`src/rtl/scaler_hrlt_norm.sv`:
```
// Output normalisation for the horizontal filter result stream.
// Rounds, shifts and clamps each result to a pixel, tags frame/line position and buffers it in a FWFT FIFO.
module scaler_hrlt_norm #(
  parameter int unsigned HRLT_BITWIDTH  = 48,
  parameter int unsigned FRAC_BITS      = 12,
  parameter int unsigned PIXEL_BITWIDTH = 8,
  parameter int unsigned CNT_BITWIDTH   = 12,
  parameter int unsigned FIFO_DEPTH     = 16,
  parameter int unsigned AFULL_MARGIN   = 8
) (
  input  logic                      clk,
  input  logic                      rst,
  input  logic [CNT_BITWIDTH-1:0]   cfg_dst_width,
  input  logic [CNT_BITWIDTH-1:0]   cfg_dst_height,
  input  logic                      din_en,
  input  logic [HRLT_BITWIDTH-1:0]  din_hrlt,
  output logic                      din_afull,
  output logic                      m_tvalid,
  input  logic                      m_tready,
  output logic [PIXEL_BITWIDTH-1:0] m_tdata,
  output logic                      m_tuser,
  output logic                      m_tlast,
  output logic                      frame_done,
  output logic                      err_overflow
);

  localparam int unsigned SUM_W     = HRLT_BITWIDTH + 1;
  localparam int unsigned AW        = $clog2(FIFO_DEPTH);
  localparam int unsigned FCW       = AW + 1;
  localparam int unsigned AFW       = FCW + 1;
  localparam int unsigned EW        = PIXEL_BITWIDTH + 3;
  localparam int unsigned CNTW      = CNT_BITWIDTH;
  localparam int unsigned AFULL_LVL = FIFO_DEPTH - AFULL_MARGIN;
  localparam logic signed [SUM_W-1:0] HALF = SUM_W'(1) << (FRAC_BITS - 1);

  logic                          s1_valid;
  logic signed [SUM_W-1:0]       s1_sum;
  logic                          s2_valid;
  logic [PIXEL_BITWIDTH-1:0]     s2_pix;
  logic signed [SUM_W-1:0]       q;
  logic [PIXEL_BITWIDTH-1:0]     pix_c;

  // Stage 1: add half an LSB so the later shift rounds half up
  always_ff @(posedge clk or posedge rst) begin
    if (rst) begin
      s1_valid <= 1'b0;
      s1_sum   <= '0;
    end else begin
      s1_valid <= din_en;
      s1_sum   <= $signed({din_hrlt[HRLT_BITWIDTH-1], din_hrlt}) + HALF;
    end
  end

  assign q = s1_sum >>> FRAC_BITS;

  always_comb begin
    pix_c = q[PIXEL_BITWIDTH-1:0];
    if (q[SUM_W-1]) begin
      pix_c = '0;
    end else if (|q[SUM_W-2:PIXEL_BITWIDTH]) begin
      pix_c = '1;
    end
  end

  always_ff @(posedge clk or posedge rst) begin
    if (rst) begin
      s2_valid <= 1'b0;
      s2_pix   <= '0;
    end else begin
      s2_valid <= s1_valid;
      s2_pix   <= pix_c;
    end
  end

  // Frame/line position at the FIFO write side; frame size latched on the first pixel
  logic [CNTW-1:0] x_cnt, y_cnt, w_lat, h_lat;
  logic [CNTW-1:0] cfg_w, cfg_h, eff_w, eff_h;
  logic            frame_start, eol, eof;

  assign frame_start = (x_cnt == '0) && (y_cnt == '0);
  assign cfg_w       = (cfg_dst_width  == '0) ? CNTW'(1) : cfg_dst_width;
  assign cfg_h       = (cfg_dst_height == '0) ? CNTW'(1) : cfg_dst_height;
  assign eff_w       = frame_start ? cfg_w : w_lat;
  assign eff_h       = frame_start ? cfg_h : h_lat;
  assign eol         = (x_cnt == eff_w - CNTW'(1));
  assign eof         = eol && (y_cnt == eff_h - CNTW'(1));

  always_ff @(posedge clk or posedge rst) begin
    if (rst) begin
      x_cnt <= '0;
      y_cnt <= '0;
      w_lat <= CNTW'(1);
      h_lat <= CNTW'(1);
    end else if (s2_valid) begin
      if (frame_start) begin
        w_lat <= cfg_w;
        h_lat <= cfg_h;
      end
      if (eol) begin
        x_cnt <= '0;
        y_cnt <= eof ? '0 : y_cnt + CNTW'(1);
      end else begin
        x_cnt <= x_cnt + CNTW'(1);
      end
    end
  end

  // First-word-fall-through FIFO of {eof, sof, eol, pixel}
  logic [EW-1:0]  mem [FIFO_DEPTH];
  logic [AW-1:0]  wr_ptr, rd_ptr;
  logic [FCW-1:0] count, count_nxt;
  logic [EW-1:0]  head;
  logic           full, rd, wr;

  assign full      = (count == FCW'(FIFO_DEPTH));
  assign rd        = m_tvalid && m_tready;
  assign wr        = s2_valid && (!full || rd);
  assign count_nxt = count + FCW'(wr) - FCW'(rd);
  assign head      = mem[rd_ptr];

  always_ff @(posedge clk) begin
    if (wr) begin
      mem[wr_ptr] <= {eof, frame_start, eol, s2_pix};
    end
  end

  always_ff @(posedge clk or posedge rst) begin
    if (rst) begin
      wr_ptr       <= '0;
      rd_ptr       <= '0;
      count        <= '0;
      din_afull    <= 1'b0;
      err_overflow <= 1'b0;
    end else begin
      if (wr) wr_ptr <= wr_ptr + AW'(1);
      if (rd) rd_ptr <= rd_ptr + AW'(1);
      count     <= count_nxt;
      // Reflects the post-edge fill plus whatever is still in the two pipe stages
      din_afull <= (AFW'(count_nxt) + AFW'(din_en) + AFW'(s1_valid)) >= AFW'(AFULL_LVL);
      if (s2_valid && full && !rd) err_overflow <= 1'b1;
    end
  end

  assign m_tvalid   = (count != '0);
  assign m_tdata    = m_tvalid ? head[PIXEL_BITWIDTH-1:0] : '0;
  assign m_tlast    = m_tvalid && head[PIXEL_BITWIDTH];
  assign m_tuser    = m_tvalid && head[PIXEL_BITWIDTH+1];
  assign frame_done = rd && head[PIXEL_BITWIDTH+2];

endmodule
```
`config.mk`:
```
export PLATFORM = asap7
export DESIGN_NAME = scaler_hrlt_norm
export DESIGN_NICKNAME = d
export VERILOG_FILES = /design/src/rtl/scaler_hrlt_norm.sv
export SDC_FILE = /design/constraint.sdc
export NUM_CORES = 1
export LEC_CHECK = 0
export ABC_AREA = 1
export BUFFER_PORTS_ARGS = -buffer_cell BUFx2_ASAP7_75t_R
export CAP_MARGIN = 25
export CORE_MARGIN = 0.75
export CORE_UTILIZATION = 45
export CORNER = TC
export DETAILED_ROUTE_END_ITERATION = 8
export PLACE_DENSITY = 0.66
export SYNTH_ARGS = -nofsm -noshare
export SYNTH_HDL_FRONTEND = slang
export SYNTH_SLANG_ARGS = --single-unit
```
`constraint.sdc`:
```
# times in ps, capacitances in fF
create_clock -name clk -period 520 [get_ports clk]
set_clock_uncertainty 15 [all_clocks]
set_input_delay 130 -clock clk [delete_from_list [all_inputs] [get_ports clk]]
set_output_delay 130 -clock clk [all_outputs]
set_load 3 [all_outputs]
```
Word level (Yosys, flattened, before mapping)
Memories as Yosys holds them, arrays and structs flattened. Cells that the tools add are included. Widths: inputs -> output; s select.

Reduce and logical (&&, ||, !) cells: 19. Equality and inequality tests: 3. Mux-type cells: 11. $lt $le $gt $ge: 1. Add/subtract/negate cells: 11.

Operators with widths (count): $mux 12 (6); $add 48x13->49 const B (1); $logic_not 12->1 (4); $reduce_or 29->1 (1); $add 12x1->12 const B (2); $eq 12x12->1 (2); $mux 8 (3); $sub 12x1->12 const B (2); $logic_and 1x1->1 (9); $add 4x1->4 const B (2); $add 5x1->6 (1); $add 6x1->6 (1); $ge 6x4->1 const B (1); $add 5x1->5 (1); $eq 5x5->1 const B (1); $reduce_bool 5->1 (1); $sub 5x1->5 (1); $logic_not 1->1 (2); $mux 1 (2); $reduce_and 2->1 (1); $logic_or 1x1->1 (1).

Memory bits (writable): 176. Word-level logic and storage cells: 59. Memories kept: 1. Flip-flop bits (word level): 122.

Memory list: mem (words 16, bits a word 11, rd ports 1, clocked after memory_dff 0, wr ports 1, line 109) `logic [EW-1:0] mem [FIFO_DEPTH];`.

Depth between registers and ports, before layout
Gate-level depths: netlist (run 1).

Depth in word-level cells: 9. Mapped depth: 22. Mapped depth without buffers: 18.

Least setup slack after synthesis (run 1)
No wires, ideal clock.

Path kind: input to register. Start point: input cfg_dst_width[1]. End point: register x_cnt[2]. Cell stages on the path: 17. Required time: 478.1 ps. Setup time: 26.9 ps. Slack: 0.4 ps. Arrival time: 477.6 ps. Cells stage by stage: INVx1 AND3x1 INVx1 OAI21x1 NAND2x1 NAND2x2 NOR3x2 NAND2x2 NOR2x2 INVx1 AOI21x1 OAI21x1 NOR2x1 NAND2x2 NOR2x2 BUFx3 NOR3x1.

Longest elaborated chain between the ends: 6.

RTL lines: from (decl) (line 13) `input logic [CNT_BITWIDTH-1:0] cfg_dst_width,`; $logic_not 12->1 (line 81) `assign cfg_w = (cfg_dst_width == '0) ? CNTW'(1) : cfg_dst_width;`; $mux 12 * (line 81); $mux 12 *; $sub 12x1->12 * (line 85) `assign eol = (x_cnt == eff_w - CNTW'(1));`; $eq 12x12->1 * (line 85); $mux 12 * (line 99) `if (eol) begin`; to (signal assigned) (line 103) `x_cnt <= x_cnt + CNTW'(1);`; to (decl) (line 76) `logic [CNTW-1:0] x_cnt, y_cnt, w_lat, h_lat;`.

Mark *: on every way between the ends. The rest lies on a longest branch, timed or not. A chain may end at the register's enable or synchronous reset.

Worst setup path in the final report (run 1)
Start point: register rd_ptr[1]. End point: output m_tdata[1].

Longest elaborated chain between the ends: 2.

RTL lines: from (decl) (line 110) `logic [AW-1:0] wr_ptr, rd_ptr;`; from (signal assigned) (line 136) `if (rd) rd_ptr <= rd_ptr + AW'(1);`; $mem_v2 16x11; $mux 8 (line 145) `assign m_tdata = m_tvalid ? head[PIXEL_BITWIDTH-1:0] : '0;`; to (decl) (line 20) `output logic [PIXEL_BITWIDTH-1:0] m_tdata,`.

No other way between the ends.

==> run_summary.xml, run 1 <==
<?xml version="1.0" encoding="UTF-8"?>
<metrics>
  <group name="outcome">
    <metric name="outcome" unit="">finished, final reports clean</metric>
  </group>
  <group name="cells_and_area">
    <metric name="signed_area_change_from_the_synthesized_netlist_to_the_final_layout" unit="%">12.6</metric>
    <metric name="final_layout_size_suffix_gt1_frac" unit="">0.216</metric>
    <metric name="stdcell_count" unit="">2133</metric>
    <metric name="ff_latch_area" unit="um^2">93.0</metric>
    <metric name="multiInputGateArea" unit="um^2">123</metric>
    <metric name="finish.net_count" unit="">2032</metric>
    <metric name="final.fill_count" unit="">2536</metric>
    <metric name="antenna-diode-count" unit="">0</metric>
  </group>
  <group name="synth">
    <metric name="synth_most_common_cell" unit="">AO21x1</metric>
    <metric name="synth.largest_area_cell" unit="">DFFHQNx1</metric>
    <metric name="post_synthesis_cell_area" unit="um^2">229</metric>
    <metric name="yosysWarningCount" unit="">1</metric>
    <metric name="postSynth.topFlopCell" unit="">DFFHQNx1</metric>
    <metric name="postSynthCellCount" unit="">1731</metric>
    <metric name="synth_area_per_cell" unit="um^2">0.133</metric>
    <metric name="register_area_share_after_synthesis" unit="">0.405</metric>
    <metric name="netlist_top_cells_area" unit="">DFFHQNx1 (22%), DFFASRHQNx1 (18%), AO21x1 (17%), NOR2x1 (9.8%), XOR2x2 (5.2%)</metric>
    <metric name="ys_ff_latch" unit="">286</metric>
    <metric name="yosys_cell_types" unit="">36</metric>
    <metric name="synth_top_area_share" unit="">0.224</metric>
    <metric name="asyncSetResetFlopFracSynth" unit="">0.385</metric>
    <metric name="synth.cells.most_frequent" unit="">AO21x1 (444), NOR2x1 (256), DFFHQNx1 (176)</metric>
  </group>
  <group name="timing">
    <metric name="setup_viol" unit="">0</metric>
    <metric name="slew_headroom" unit="">0.275</metric>
    <metric name="finalWorstSetupSlack" unit="ps">9.29</metric>
    <metric name="timing.final.crit_period" unit="ps">511</metric>
    <metric name="tightest_slew" unit="ps">232</metric>
    <metric name="hold_viol" unit="">0</metric>
    <metric name="timing_max_transition_violations_final" unit="">0</metric>
    <metric name="max_freq" unit="GHz">1.96</metric>
    <metric name="final_min_period_over_clock_period" unit="">0.982</metric>
    <metric name="unrepaired_setup_endpoints_after_global_routing" unit="">true</metric>
  </group>
  <group name="job">
    <metric name="max_cap_violations" unit="">0</metric>
  </group>
  <group name="drt">
    <metric name="initialDrtViolationCount" unit="">256</metric>
    <metric name="vias_after_detailed_routing" unit="">15300</metric>
    <metric name="drt_drc_violations_left" unit="">0</metric>
    <metric name="average_via_count_per_standard_cell" unit="">7.17</metric>
    <metric name="postRouteAntennaNets" unit="">0</metric>
    <metric name="router_iterations_before_antenna_repair" unit="">3</metric>
    <metric name="drt-total-wl" unit="mm">4.56</metric>
    <metric name="route.detailed.wl_per_inst" unit="um">2.14</metric>
  </group>
  <group name="clock_tree">
    <metric name="worst_setup_hold_path_clk_slew" unit="ps">18</metric>
    <metric name="cts.path.max_buffers" unit="">3</metric>
    <metric name="cts_hold_repair.buffers" unit="">0</metric>
    <metric name="cts_made_buffers" unit="">18</metric>
    <metric name="cts_sinks" unit="">286</metric>
    <metric name="cts_tree" unit="">done</metric>
    <metric name="cts.root.buffer_cell" unit="">BUFx8</metric>
    <metric name="htree_levels" unit="">1</metric>
    <metric name="worstSkewPairLatency" unit="ps">90</metric>
  </group>
  <group name="pwr">
    <metric name="leakage" unit="nW">213</metric>
    <metric name="pwr_density_cell" unit="nW/um^2">11800</metric>
    <metric name="peak_supply_drop" unit="uV">4310</metric>
  </group>
  <group name="global_route">
    <metric name="global_route.overflow_total" unit="">0</metric>
    <metric name="vias_in_the_first_global_route" unit="">14100</metric>
    <metric name="largest_net_degree_at_the_start_of_global_routing" unit="">63</metric>
    <metric name="grt_usage" unit="">0.0913</metric>
    <metric name="global_route_wire_length_before_repair" unit="mm">6.99</metric>
  </group>
  <group name="critical_path">
    <metric name="path_common_cell" unit="">AO21x1</metric>
    <metric name="critPathLaunchType" unit="">flip-flop</metric>
    <metric name="criticalPathCategory" unit="">flip-flop to primary output</metric>
    <metric name="critical-path-max-stage-delay" unit="ps">78</metric>
    <metric name="critical_path_required" unit="ps">375</metric>
    <metric name="cp_cell_sequence" unit="">BUFx3, BUFx12, AO21x1, AO21x1, AO21x1, AO21x1, AOI21x1, BUFx3</metric>
    <metric name="endpoint_kind" unit="">primary output</metric>
    <metric name="critical_path.slowest_cell" unit="">DFFASRHQNx1</metric>
    <metric name="timing.critical_path.buf_inv" unit="">3</metric>
    <metric name="path_max_fanout" unit="">6</metric>
    <metric name="cp_top_family" unit="">compound AO/OA/AOI/OAI gates</metric>
    <metric name="arrival_time_of_data_at_the_critical_path_endpoint" unit="ps">366</metric>
  </group>
  <group name="floorplanning">
    <metric name="die_height" unit="um">24.1</metric>
    <metric name="die-area" unit="um^2">580</metric>
    <metric name="chipWidth" unit="um">24.1</metric>
    <metric name="site_rows" unit="">83</metric>
    <metric name="fp.coreArea" unit="um^2">506</metric>
    <metric name="initial_utilization" unit="">0.454</metric>
    <metric name="pin_count" unit="">90</metric>
  </group>
  <group name="placement">
    <metric name="hpwlAfterDp" unit="mm">3.06</metric>
    <metric name="place.port_buffers" unit="">78</metric>
    <metric name="dpl.cell_count" unit="">2073</metric>
    <metric name="preCtsSetupSlack" unit="ps">-2.00</metric>
    <metric name="place.gp.congestion" unit="">0.538</metric>
  </group>
  <group name="worst_hold_path">
    <metric name="hold_class" unit="">input pin to flip-flop</metric>
  </group>
</metrics>
[per-stage QoR]
step | TNS, ps | hold slack (ps) | utilization | total power [mW] | cell area (um^2)
after detailed placement | -30.6 | 36.6 | 0.485 | 2.46 | 245
after floorplan | 0 | 35.5 | - | 2.28 | 234
after CTS | -4.46 | 28.1 | 0.503 | 3.00 | 254
after global placement | -36.0 | 35.8 | 0.485 | 2.44 | 245
after global routing | -36.6 | 27.4 | 0.511 | 3.16 | 258
final | 0 | 31.7 | 0.511 | 3.06 | 258
[power breakdown]
| part | switching (mW) | internal, mW |
|---|---|---|
| clock network | 0.243 | 0.294 |
| registers | 0.159 | 0.987 |
| logic | 0.657 | 0.718 |
| total | 1.06 | 2.00 |
[layer usage]
| layer | GRT usage | vias up | wire length, um |
|---|---|---|---|
| M7 | 0 | - | 0 |
| M6 | 0 | 0 | 0 |
| M5 | 0.0124 | 0 | 81 |
| M4 | 0.0172 | 77 | 370 |
| M3 | 0.188 | 701 | 2210 |
| M2 | 0.226 | 8483 | 1890 |
| M1 | - | 6036 | - |
[path summary, 6_finish.rpt]
kind | cells past startpoint | start | slack [ps] | endpoint
worst max-delay path | 8 | rd_ptr[1] | 9 | m_tdata[1]
worst min-delay path | 1 | din_en | 32 | s1_valid
worst max register to register | 17 | x_cnt[3] | 15 | y_cnt[5]
worst min register to register | 1 | s1_valid | 32 | s2_valid
max in group asynchronous | 3 | rst | 334 | rd_ptr[0]
min in group asynchronous | 2 | rst | 43 | w_lat[6]
[flip-flops by register name (all words and copies together) (netlist names)]
| signal | cells |
|---|---|
| mem | 176 |
| rd_ptr | 4 |
| s1_valid | 1 |
| y_cnt | 12 |
| din_afull | 1 |
| w_lat | 12 |
| wr_ptr | 4 |
| x_cnt | 12 |
| s1_sum | 37 |
| s2_pix | 8 |
| s2_valid | 1 |
| count | 5 |
| h_lat | 12 |
| err_overflow | 1 |
[cell type report]
type                    instances  share of cell area
clock inverters                 5             0.00378
clock buffers                  27              0.0277
tie cells                     110              0.0186
inverters                     117              0.0211
well taps                     166              0.0187
repair inverters                2            0.000677
flip-flops and latches        286               0.360
multi-input cells            1227               0.477
repair buffers                193              0.0718
[kinds of logic (layout without fill, tap and decap cells)]
kind of cell / after synthesis / after routing / share of synthesized area
and+or+nand+nor: 561 / 561 / 0.237
other: 1 / 110 / 0.000191
adders and majority gates: 2 / 2 / 0.00146
buffers and inverters: 217 / 344 / 0.0581
xor gates and xnor gates: 87 / 87 / 0.0608
AOI/OAI and AO/OA: 577 / 577 / 0.237
DFF: 286 / 286 / 0.405
[timing repair]
item                       CTS  global route
cloned                       1             7
gates resized for setup     14            55
setup endpoints to repair   31            51
hold endpoints to repair     0             0
pin swaps                    1            18
setup buffers                5            15
[placed cells by master (no fill, tap or decap), types with 5 or more instances in the layout]
master       netlist  layout
TIEHIx1            1     110
OAI21x1           87      87
DFFHQNx1         176     176
AND2x2            47      47
XOR2x2            74      74
BUFx6f             7      16
BUFx3              2      98
AND4x1            12      12
DFFASRHQNx1      110     110
NOR2x1           256     254
BUFx2             89      68
AND3x1            41      41
BUFx16f            0      18
AOI21x1           40      40
NAND2x1          114     111
OR3x1              6       6
AO21x1           444     443
NAND3x1           18      18
AND5x1             9       9
OR2x2              8       8
XNOR2x2           13      13
NAND2x2           24      27
NOR2x2             7       9
INVx1            112     107
BUFx12f            1       5
NOR3x1            13      13
BUFx8              0       7
(Power assumes the default switching activity.)
==> inputs of run 2 (changes only) <==
- CELL_PAD_IN_SITES_DETAIL_PLACEMENT: default -> 0
- CELL_PAD_IN_SITES_GLOBAL_PLACEMENT: default -> 1
- PLACE_DENSITY: 0.66 -> default
- PLACE_DENSITY_LB_ADDON: default -> 0.1
==> run 2 against run 1 <==
  * Routed wire length rose by 4.3%
  * Clock power fell by 5.6%
  * First-iteration DRC count rose by 0.39%
  * Die area did not move
  * Sequential cell count did not move
  * Clock-buffer cell count fell by 1
  * Total power fell by 2.4%
  * Register-to-register slack barely moved
  * Critical path type unchanged
  * Largest cell class unchanged
  * Highest routed layer unchanged
==> run_summary.xml, run 2 (synthesis results as in run 1) <==
<?xml version="1.0" encoding="UTF-8"?>
<metrics>
  <group name="outcome">
    <metric name="outcome" unit="">finished, final reports clean</metric>
  </group>
  <group name="floorplanning">
    <metric name="pin_count" unit="">90</metric>
    <metric name="fp.coreArea" unit="um^2">506</metric>
    <metric name="site_rows" unit="">83</metric>
    <metric name="die_height" unit="um">24.1</metric>
    <metric name="chipWidth" unit="um">24.1</metric>
    <metric name="initial_utilization" unit="">0.454</metric>
    <metric name="die-area" unit="um^2">580</metric>
  </group>
  <group name="global_route">
    <metric name="vias_in_the_first_global_route" unit="">14100</metric>
    <metric name="global_route.overflow_total" unit="">0</metric>
    <metric name="largest_net_degree_at_the_start_of_global_routing" unit="">64</metric>
    <metric name="global_route_wire_length_before_repair" unit="mm">7.39</metric>
    <metric name="grt_usage" unit="">0.0983</metric>
  </group>
  <group name="timing">
    <metric name="timing_max_transition_violations_final" unit="">0</metric>
    <metric name="final.hold.worst_slack" unit="ps">31.5</metric>
    <metric name="slew_headroom" unit="">0.515</metric>
    <metric name="tightest_slew" unit="ps">155</metric>
    <metric name="max_freq" unit="GHz">1.94</metric>
    <metric name="hold_viol" unit="">0</metric>
    <metric name="final_min_period_over_clock_period" unit="">0.992</metric>
    <metric name="setup_viol" unit="">0</metric>
    <metric name="timing.final.crit_period" unit="ps">516</metric>
    <metric name="unrepaired_setup_endpoints_after_global_routing" unit="">true</metric>
  </group>
  <group name="critical_path">
    <metric name="endpoint_kind" unit="">primary output</metric>
    <metric name="path_max_fanout" unit="">12</metric>
    <metric name="criticalPathCategory" unit="">flip-flop to primary output</metric>
    <metric name="arrival_time_of_data_at_the_critical_path_endpoint" unit="ps">371</metric>
    <metric name="critical_path_required" unit="ps">375</metric>
    <metric name="critPathLaunchType" unit="">flip-flop</metric>
  </group>
  <group name="pwr">
    <metric name="switching_share_of_power" unit="">0.349</metric>
    <metric name="power.share.clock" unit="">0.170</metric>
    <metric name="peak_supply_drop" unit="uV">4500</metric>
    <metric name="pwr-share-comb" unit="">0.446</metric>
    <metric name="p_int" unit="mW">1.94</metric>
    <metric name="leakage" unit="nW">215</metric>
    <metric name="sequentialPowerShare" unit="">0.383</metric>
    <metric name="power.switching" unit="mW">1.04</metric>
    <metric name="pwr_density_cell" unit="nW/um^2">11600</metric>
  </group>
  <group name="clock_tree">
    <metric name="htree_levels" unit="">1</metric>
    <metric name="cts_tree" unit="">done</metric>
    <metric name="cts.path.max_buffers" unit="">3</metric>
    <metric name="cts_made_buffers" unit="">18</metric>
    <metric name="cts.root.buffer_cell" unit="">BUFx8</metric>
    <metric name="worstSkewPairLatency" unit="ps">90</metric>
    <metric name="cts_sinks" unit="">286</metric>
    <metric name="worst_setup_hold_path_clk_slew" unit="ps">17</metric>
    <metric name="cts_hold_repair.buffers" unit="">0</metric>
  </group>
  <group name="placement">
    <metric name="dpl.cell_count" unit="">2082</metric>
    <metric name="place.gp.congestion" unit="">0.548</metric>
    <metric name="hpwlAfterDp" unit="mm">3.21</metric>
    <metric name="place.port_buffers" unit="">78</metric>
  </group>
  <group name="drt">
    <metric name="route.detailed.wl_per_inst" unit="um">2.21</metric>
    <metric name="vias_after_detailed_routing" unit="">15200</metric>
    <metric name="drt_drc_violations_left" unit="">0</metric>
    <metric name="postRouteAntennaNets" unit="">0</metric>
    <metric name="router_iterations_before_antenna_repair" unit="">2</metric>
    <metric name="average_via_count_per_standard_cell" unit="">7.07</metric>
    <metric name="initialDrtViolationCount" unit="">257</metric>
    <metric name="drt-total-wl" unit="mm">4.75</metric>
  </group>
  <group name="worst_hold_path">
    <metric name="hold_class" unit="">input pin to flip-flop</metric>
  </group>
  <group name="cells_and_area">
    <metric name="final_common_cell" unit="">AO21x1</metric>
    <metric name="final_layout_size_suffix_gt1_frac" unit="">0.221</metric>
    <metric name="antenna-diode-count" unit="">0</metric>
    <metric name="signed_area_change_from_the_synthesized_netlist_to_the_final_layout" unit="%">12.6</metric>
    <metric name="stdcell_count" unit="">2148</metric>
    <metric name="largest_register_ffs" unit="">176</metric>
    <metric name="top_regs" unit="">mem x176, s1_sum x37</metric>
    <metric name="largest_register" unit="">mem</metric>
    <metric name="most_used_cells_in_the_layout_excluding_fill_and_tap_cells" unit="">AO21x1 (444), NOR2x1 (254), DFFHQNx1 (176)</metric>
    <metric name="layout.core_utilization" unit="">0.511</metric>
    <metric name="finish.net_count" unit="">2047</metric>
  </group>
  <group name="job">
    <metric name="max_cap_violations" unit="">0</metric>
  </group>
</metrics>
## run 2: changes by cell type in the layout (fill, tap and decap cells not counted), sizes merged
cell,previous run,this run
BUF,220,235
CKINVDC,2,1
NAND2,138,139
## run 2: worst paths after layout
kind | to | slack, ps | start | depth (start not counted)
max reg2reg | mem[6][8] | 15 | x_cnt[11] | 18
max in group asynchronous | h_lat[9] | 304 | rst | 3
min | s1_valid | 31 | din_en | 1
min in group asynchronous | s1_sum[30] | 54 | rst | 2
max | frame_done | 4 | rd_ptr[0] | 9
min reg2reg | s2_pix[4] | 36 | s1_sum[16] | 1
## run 2: repair_timing
item,4_1_cts,5_1_grt
setup buffers,7,25
setup endpoints to repair,27,51
resized for setup,15,40
pin swaps,0,25
gates cloned,3,1
## run 2: final cells by class
class / instances / area [um^2]
Clock buffer: 26 / 6.62
Multi-Input combinational cell: 1228 / 124
Tap cell: 166 / 4.84
Fill cell: 2655 / 248
Tie cell: 110 / 4.81
Clock inverter: 6 / 0.744
Timing Repair Buffer: 209 / 19.3
Inverter: 117 / 5.38
Sequential cell: 286 / 93.0
## run 2: stage by stage
| stage | TNS (ps) | setup WS [ps] | power [mW] | cell area, um^2 |
|---|---|---|---|---|
| 6_report | 0 | 4.02 | 2.99 | 258 |
| 5_1_grt | -87.1 | -11.8 | 3.09 | 258 |
| 4_1_cts | 0 | 0.394 | 2.98 | 254 |
| 3_5_place_dp | -426 | -12.8 | 2.46 | 246 |
| 3_3_place_gp | -363 | -11.0 | 2.45 | 246 |
| 2_1_floorplan | 0 | 0.414 | 2.28 | 234 |
## run 2: routing by layer
| layer | wire length, um | share of wire | global-route usage |
|---|---|---|---|
| M6 | 0 | 0 | 0 |
| M2 | 2040 | 0.43 | 0.243 |
| M5 | 84 | 0.018 | 0.0144 |
| M4 | 254 | 0.053 | 0.0148 |
| M7 | 0 | 0 | 0 |
| M3 | 2370 | 0.50 | 0.205 |
## run 2: critical path, stage by stage, from the launching register on
cell and delay [ps]:
DFFASRHQNx1 69, BUFx3 30, BUFx16f 22, AO21x1 21
AO21x1 22, AND2x2 19, AO32x1 30, AO21x1 24
AOI21x1 19, BUFx3 25
## run 2: power by group through the flow
| stage | Clock [mW] | Combinational (mW) | Sequential, mW |
|---|---|---|---|
| after detailed placement | 0 | 1.29 | 1.16 |
| after global routing | 0.534 | 1.40 | 1.16 |
| after global placement | 0 | 1.29 | 1.16 |
| after CTS | 0.516 | 1.32 | 1.15 |
| after floorplan | 0 | 1.13 | 1.15 |
| final | 0.508 | 1.33 | 1.14 |
==> inputs of run 3 (changes only) <==
- SLEW_MARGIN: default -> 20
- clock period: 520 -> 580 ps (I/O delays scaled with it)
==> run 3 against run 2 <==
  * Sequential share of layout area increased by 1.3 points
  * Clock-buffer cell count increased by 1
  * First-iteration DRC count decreased by 5.1%
  * Core utilization decreased by 1.8 points
  * Total power decreased by 12%
==> run_summary.xml, run 3 (synthesis results as in run 1) <==
<?xml version="1.0" encoding="UTF-8"?>
<metrics>
  <group name="drt">
    <metric name="drt-total-wl" unit="mm">4.64</metric>
    <metric name="vias_after_detailed_routing" unit="">14800</metric>
    <metric name="postRouteAntennaNets" unit="">0</metric>
    <metric name="average_via_count_per_standard_cell" unit="">7.16</metric>
    <metric name="route.detailed.wl_per_inst" unit="um">2.25</metric>
    <metric name="drt_drc_violations_left" unit="">0</metric>
    <metric name="router_iterations_before_antenna_repair" unit="">3</metric>
    <metric name="initialDrtViolationCount" unit="">244</metric>
  </group>
  <group name="cells_and_area">
    <metric name="top_regs" unit="">mem x176, s1_sum x37</metric>
    <metric name="final_layout_size_suffix_gt1_frac" unit="">0.185</metric>
    <metric name="signed_area_change_from_the_synthesized_netlist_to_the_final_layout" unit="%">8.61</metric>
    <metric name="largest_register" unit="">mem</metric>
    <metric name="layout.core_utilization" unit="">0.493</metric>
    <metric name="final_design_area_no_fill" unit="um^2">249</metric>
    <metric name="finish.net_count" unit="">1965</metric>
    <metric name="stdcell_count" unit="">2066</metric>
    <metric name="most_used_cells_in_the_layout_excluding_fill_and_tap_cells" unit="">AO21x1 (444), NOR2x1 (255), DFFHQNx1 (176)</metric>
    <metric name="largest_register_ffs" unit="">176</metric>
    <metric name="antenna-diode-count" unit="">0</metric>
    <metric name="final_common_cell" unit="">AO21x1</metric>
  </group>
  <group name="pwr">
    <metric name="pwr_density_cell" unit="nW/um^2">10600</metric>
    <metric name="design_power_total" unit="mW">2.63</metric>
    <metric name="leakage" unit="nW">196</metric>
    <metric name="peak_supply_drop" unit="uV">3560</metric>
  </group>
  <group name="global_route">
    <metric name="vias_in_the_first_global_route" unit="">13800</metric>
    <metric name="global_route_wire_length_before_repair" unit="mm">7.26</metric>
    <metric name="grt_usage" unit="">0.0965</metric>
    <metric name="largest_net_degree_at_the_start_of_global_routing" unit="">89</metric>
    <metric name="global_route.overflow_total" unit="">0</metric>
  </group>
  <group name="floorplanning">
    <metric name="fp.coreArea" unit="um^2">506</metric>
    <metric name="chipWidth" unit="um">24.1</metric>
    <metric name="die-area" unit="um^2">580</metric>
    <metric name="die_height" unit="um">24.1</metric>
    <metric name="initial_utilization" unit="">0.454</metric>
    <metric name="pin_count" unit="">90</metric>
    <metric name="site_rows" unit="">83</metric>
  </group>
  <group name="placement">
    <metric name="dpl.cell_count" unit="">2020</metric>
    <metric name="place.port_buffers" unit="">78</metric>
    <metric name="preCtsSetupSlack" unit="ps">9.74</metric>
    <metric name="hpwlAfterDp" unit="mm">3.18</metric>
    <metric name="place_area" unit="um^2">240</metric>
    <metric name="place.gp.congestion" unit="">0.554</metric>
  </group>
  <group name="clock_tree">
    <metric name="cts_sinks" unit="">286</metric>
    <metric name="worst_setup_hold_path_clk_slew" unit="ps">15</metric>
    <metric name="worstSkewPairLatency" unit="ps">93</metric>
    <metric name="htree_levels" unit="">1</metric>
    <metric name="cts.root.buffer_cell" unit="">BUFx8</metric>
    <metric name="cts_tree" unit="">done</metric>
    <metric name="cts_made_buffers" unit="">18</metric>
    <metric name="cts.path.max_buffers" unit="">3</metric>
    <metric name="cts_hold_repair.buffers" unit="">0</metric>
  </group>
  <group name="critical_path">
    <metric name="arrival_time_of_data_at_the_critical_path_endpoint" unit="ps">399</metric>
    <metric name="critPathLaunchType" unit="">flip-flop</metric>
    <metric name="critical_path.slowest_cell" unit="">DFFASRHQNx1</metric>
    <metric name="criticalPathCategory" unit="">flip-flop to primary output</metric>
    <metric name="timing.critical_path.buf_inv" unit="">3</metric>
    <metric name="endpoint_kind" unit="">primary output</metric>
    <metric name="worstSetupPathDepth" unit="">8</metric>
    <metric name="critical_path_required" unit="ps">420</metric>
    <metric name="path_common_cell" unit="">AO21x1</metric>
    <metric name="cp_cell_sequence" unit="">INVx3, BUFx6f, AO21x1, AND2x2, AO32x1, AO21x1, AOI21x1, BUFx2</metric>
    <metric name="critical-path-max-stage-delay" unit="ps">69</metric>
    <metric name="path_max_fanout" unit="">28</metric>
    <metric name="cp_top_family" unit="">buffers and inverters</metric>
    <metric name="reg2regPathDepth" unit="">18</metric>
  </group>
  <group name="timing">
    <metric name="final_min_period_over_clock_period" unit="">0.964</metric>
    <metric name="timing.final.crit_period" unit="ps">559</metric>
    <metric name="finalWorstSetupSlack" unit="ps">21.1</metric>
    <metric name="tightest_slew" unit="ps">167</metric>
    <metric name="setup_viol" unit="">0</metric>
    <metric name="hold_viol" unit="">0</metric>
    <metric name="slew_headroom" unit="">0.477</metric>
    <metric name="max_freq" unit="GHz">1.79</metric>
    <metric name="fin_setup_tns" unit="ps">0</metric>
    <metric name="timing_max_transition_violations_final" unit="">0</metric>
    <metric name="unrepaired_setup_endpoints_after_global_routing" unit="">false</metric>
    <metric name="final.hold.worst_slack" unit="ps">35.1</metric>
  </group>
  <group name="worst_hold_path">
    <metric name="hold_class" unit="">flip-flop to flip-flop</metric>
    <metric name="min_delay_path_depth" unit="">1</metric>
  </group>
  <group name="outcome">
    <metric name="outcome" unit="">finished, final reports clean</metric>
  </group>
  <group name="job">
    <metric name="max_cap_violations" unit="">0</metric>
  </group>
</metrics>
[run 3: power breakdown]
part	internal [mW]	leakage (nW)	switching [mW]
clock	0.239	10.7	0.215
combinational	0.581	127	0.561
sequential	0.886	58.7	0.148
[run 3: worst reg2reg max path, stage delays in order (launching register included)]
cell         delay (ps)
DFFASRHQNx1          77
NAND2x1              32
NOR2x1               27
NAND2x2              25
NOR2x2               31
BUFx3                35
AO21x1               23
NAND2x1              16
NOR3x1               37
AND2x2               40
NAND2x1              15
XOR2x2               29
NAND2x1              13
NOR2x1               17
NAND2x2              32
INVx2                17
NAND2x2              19
BUFx6f               26
OAI21x1              14
[run 3: layout make-up]
cell class | instances | area [um^2]
fillers | 2691 | 257
multi-input cells | 1227 | 123
flip-flops and latches | 286 | 93.0
repair buffers | 128 | 10.8
clock buffers | 27 | 6.58
inverters | 117 | 5.35
well taps | 166 | 4.84
tie cells | 110 | 4.81
clock inverters | 5 | 0.729
[run 3: final timing paths]
path,startpoint,end,slack (ps)
worst max register to register,y_cnt[9],mem[15][10],28
worst min register to register,s1_sum[16],s2_pix[4],35
worst min-delay path,s1_sum[16],s2_pix[4],35
max in group asynchronous,rst,y_cnt[4],347
worst max-delay path,rd_ptr[0],frame_done,21
min in group asynchronous,rst,w_lat[10],71
[run 3: repair_timing]
action / CTS / global route
setup buffers: 0 / 14
resized for setup: 0 / 4
endpoints found under the setup margin: 0 / 28
[run 3: metal layers]
| metal | vias to the layer above | GRT usage | wire length (um) |
|---|---|---|---|
| M5 | 0 | 0.0127 | 85 |
| M3 | 494 | 0.208 | 2370 |
| M2 | 8321 | 0.232 | 1960 |
| M4 | 80 | 0.0135 | 215 |
| M7 | - | 0 | 0 |
| M1 | 5902 | - | - |
| M6 | 0 | 0 | 0 |
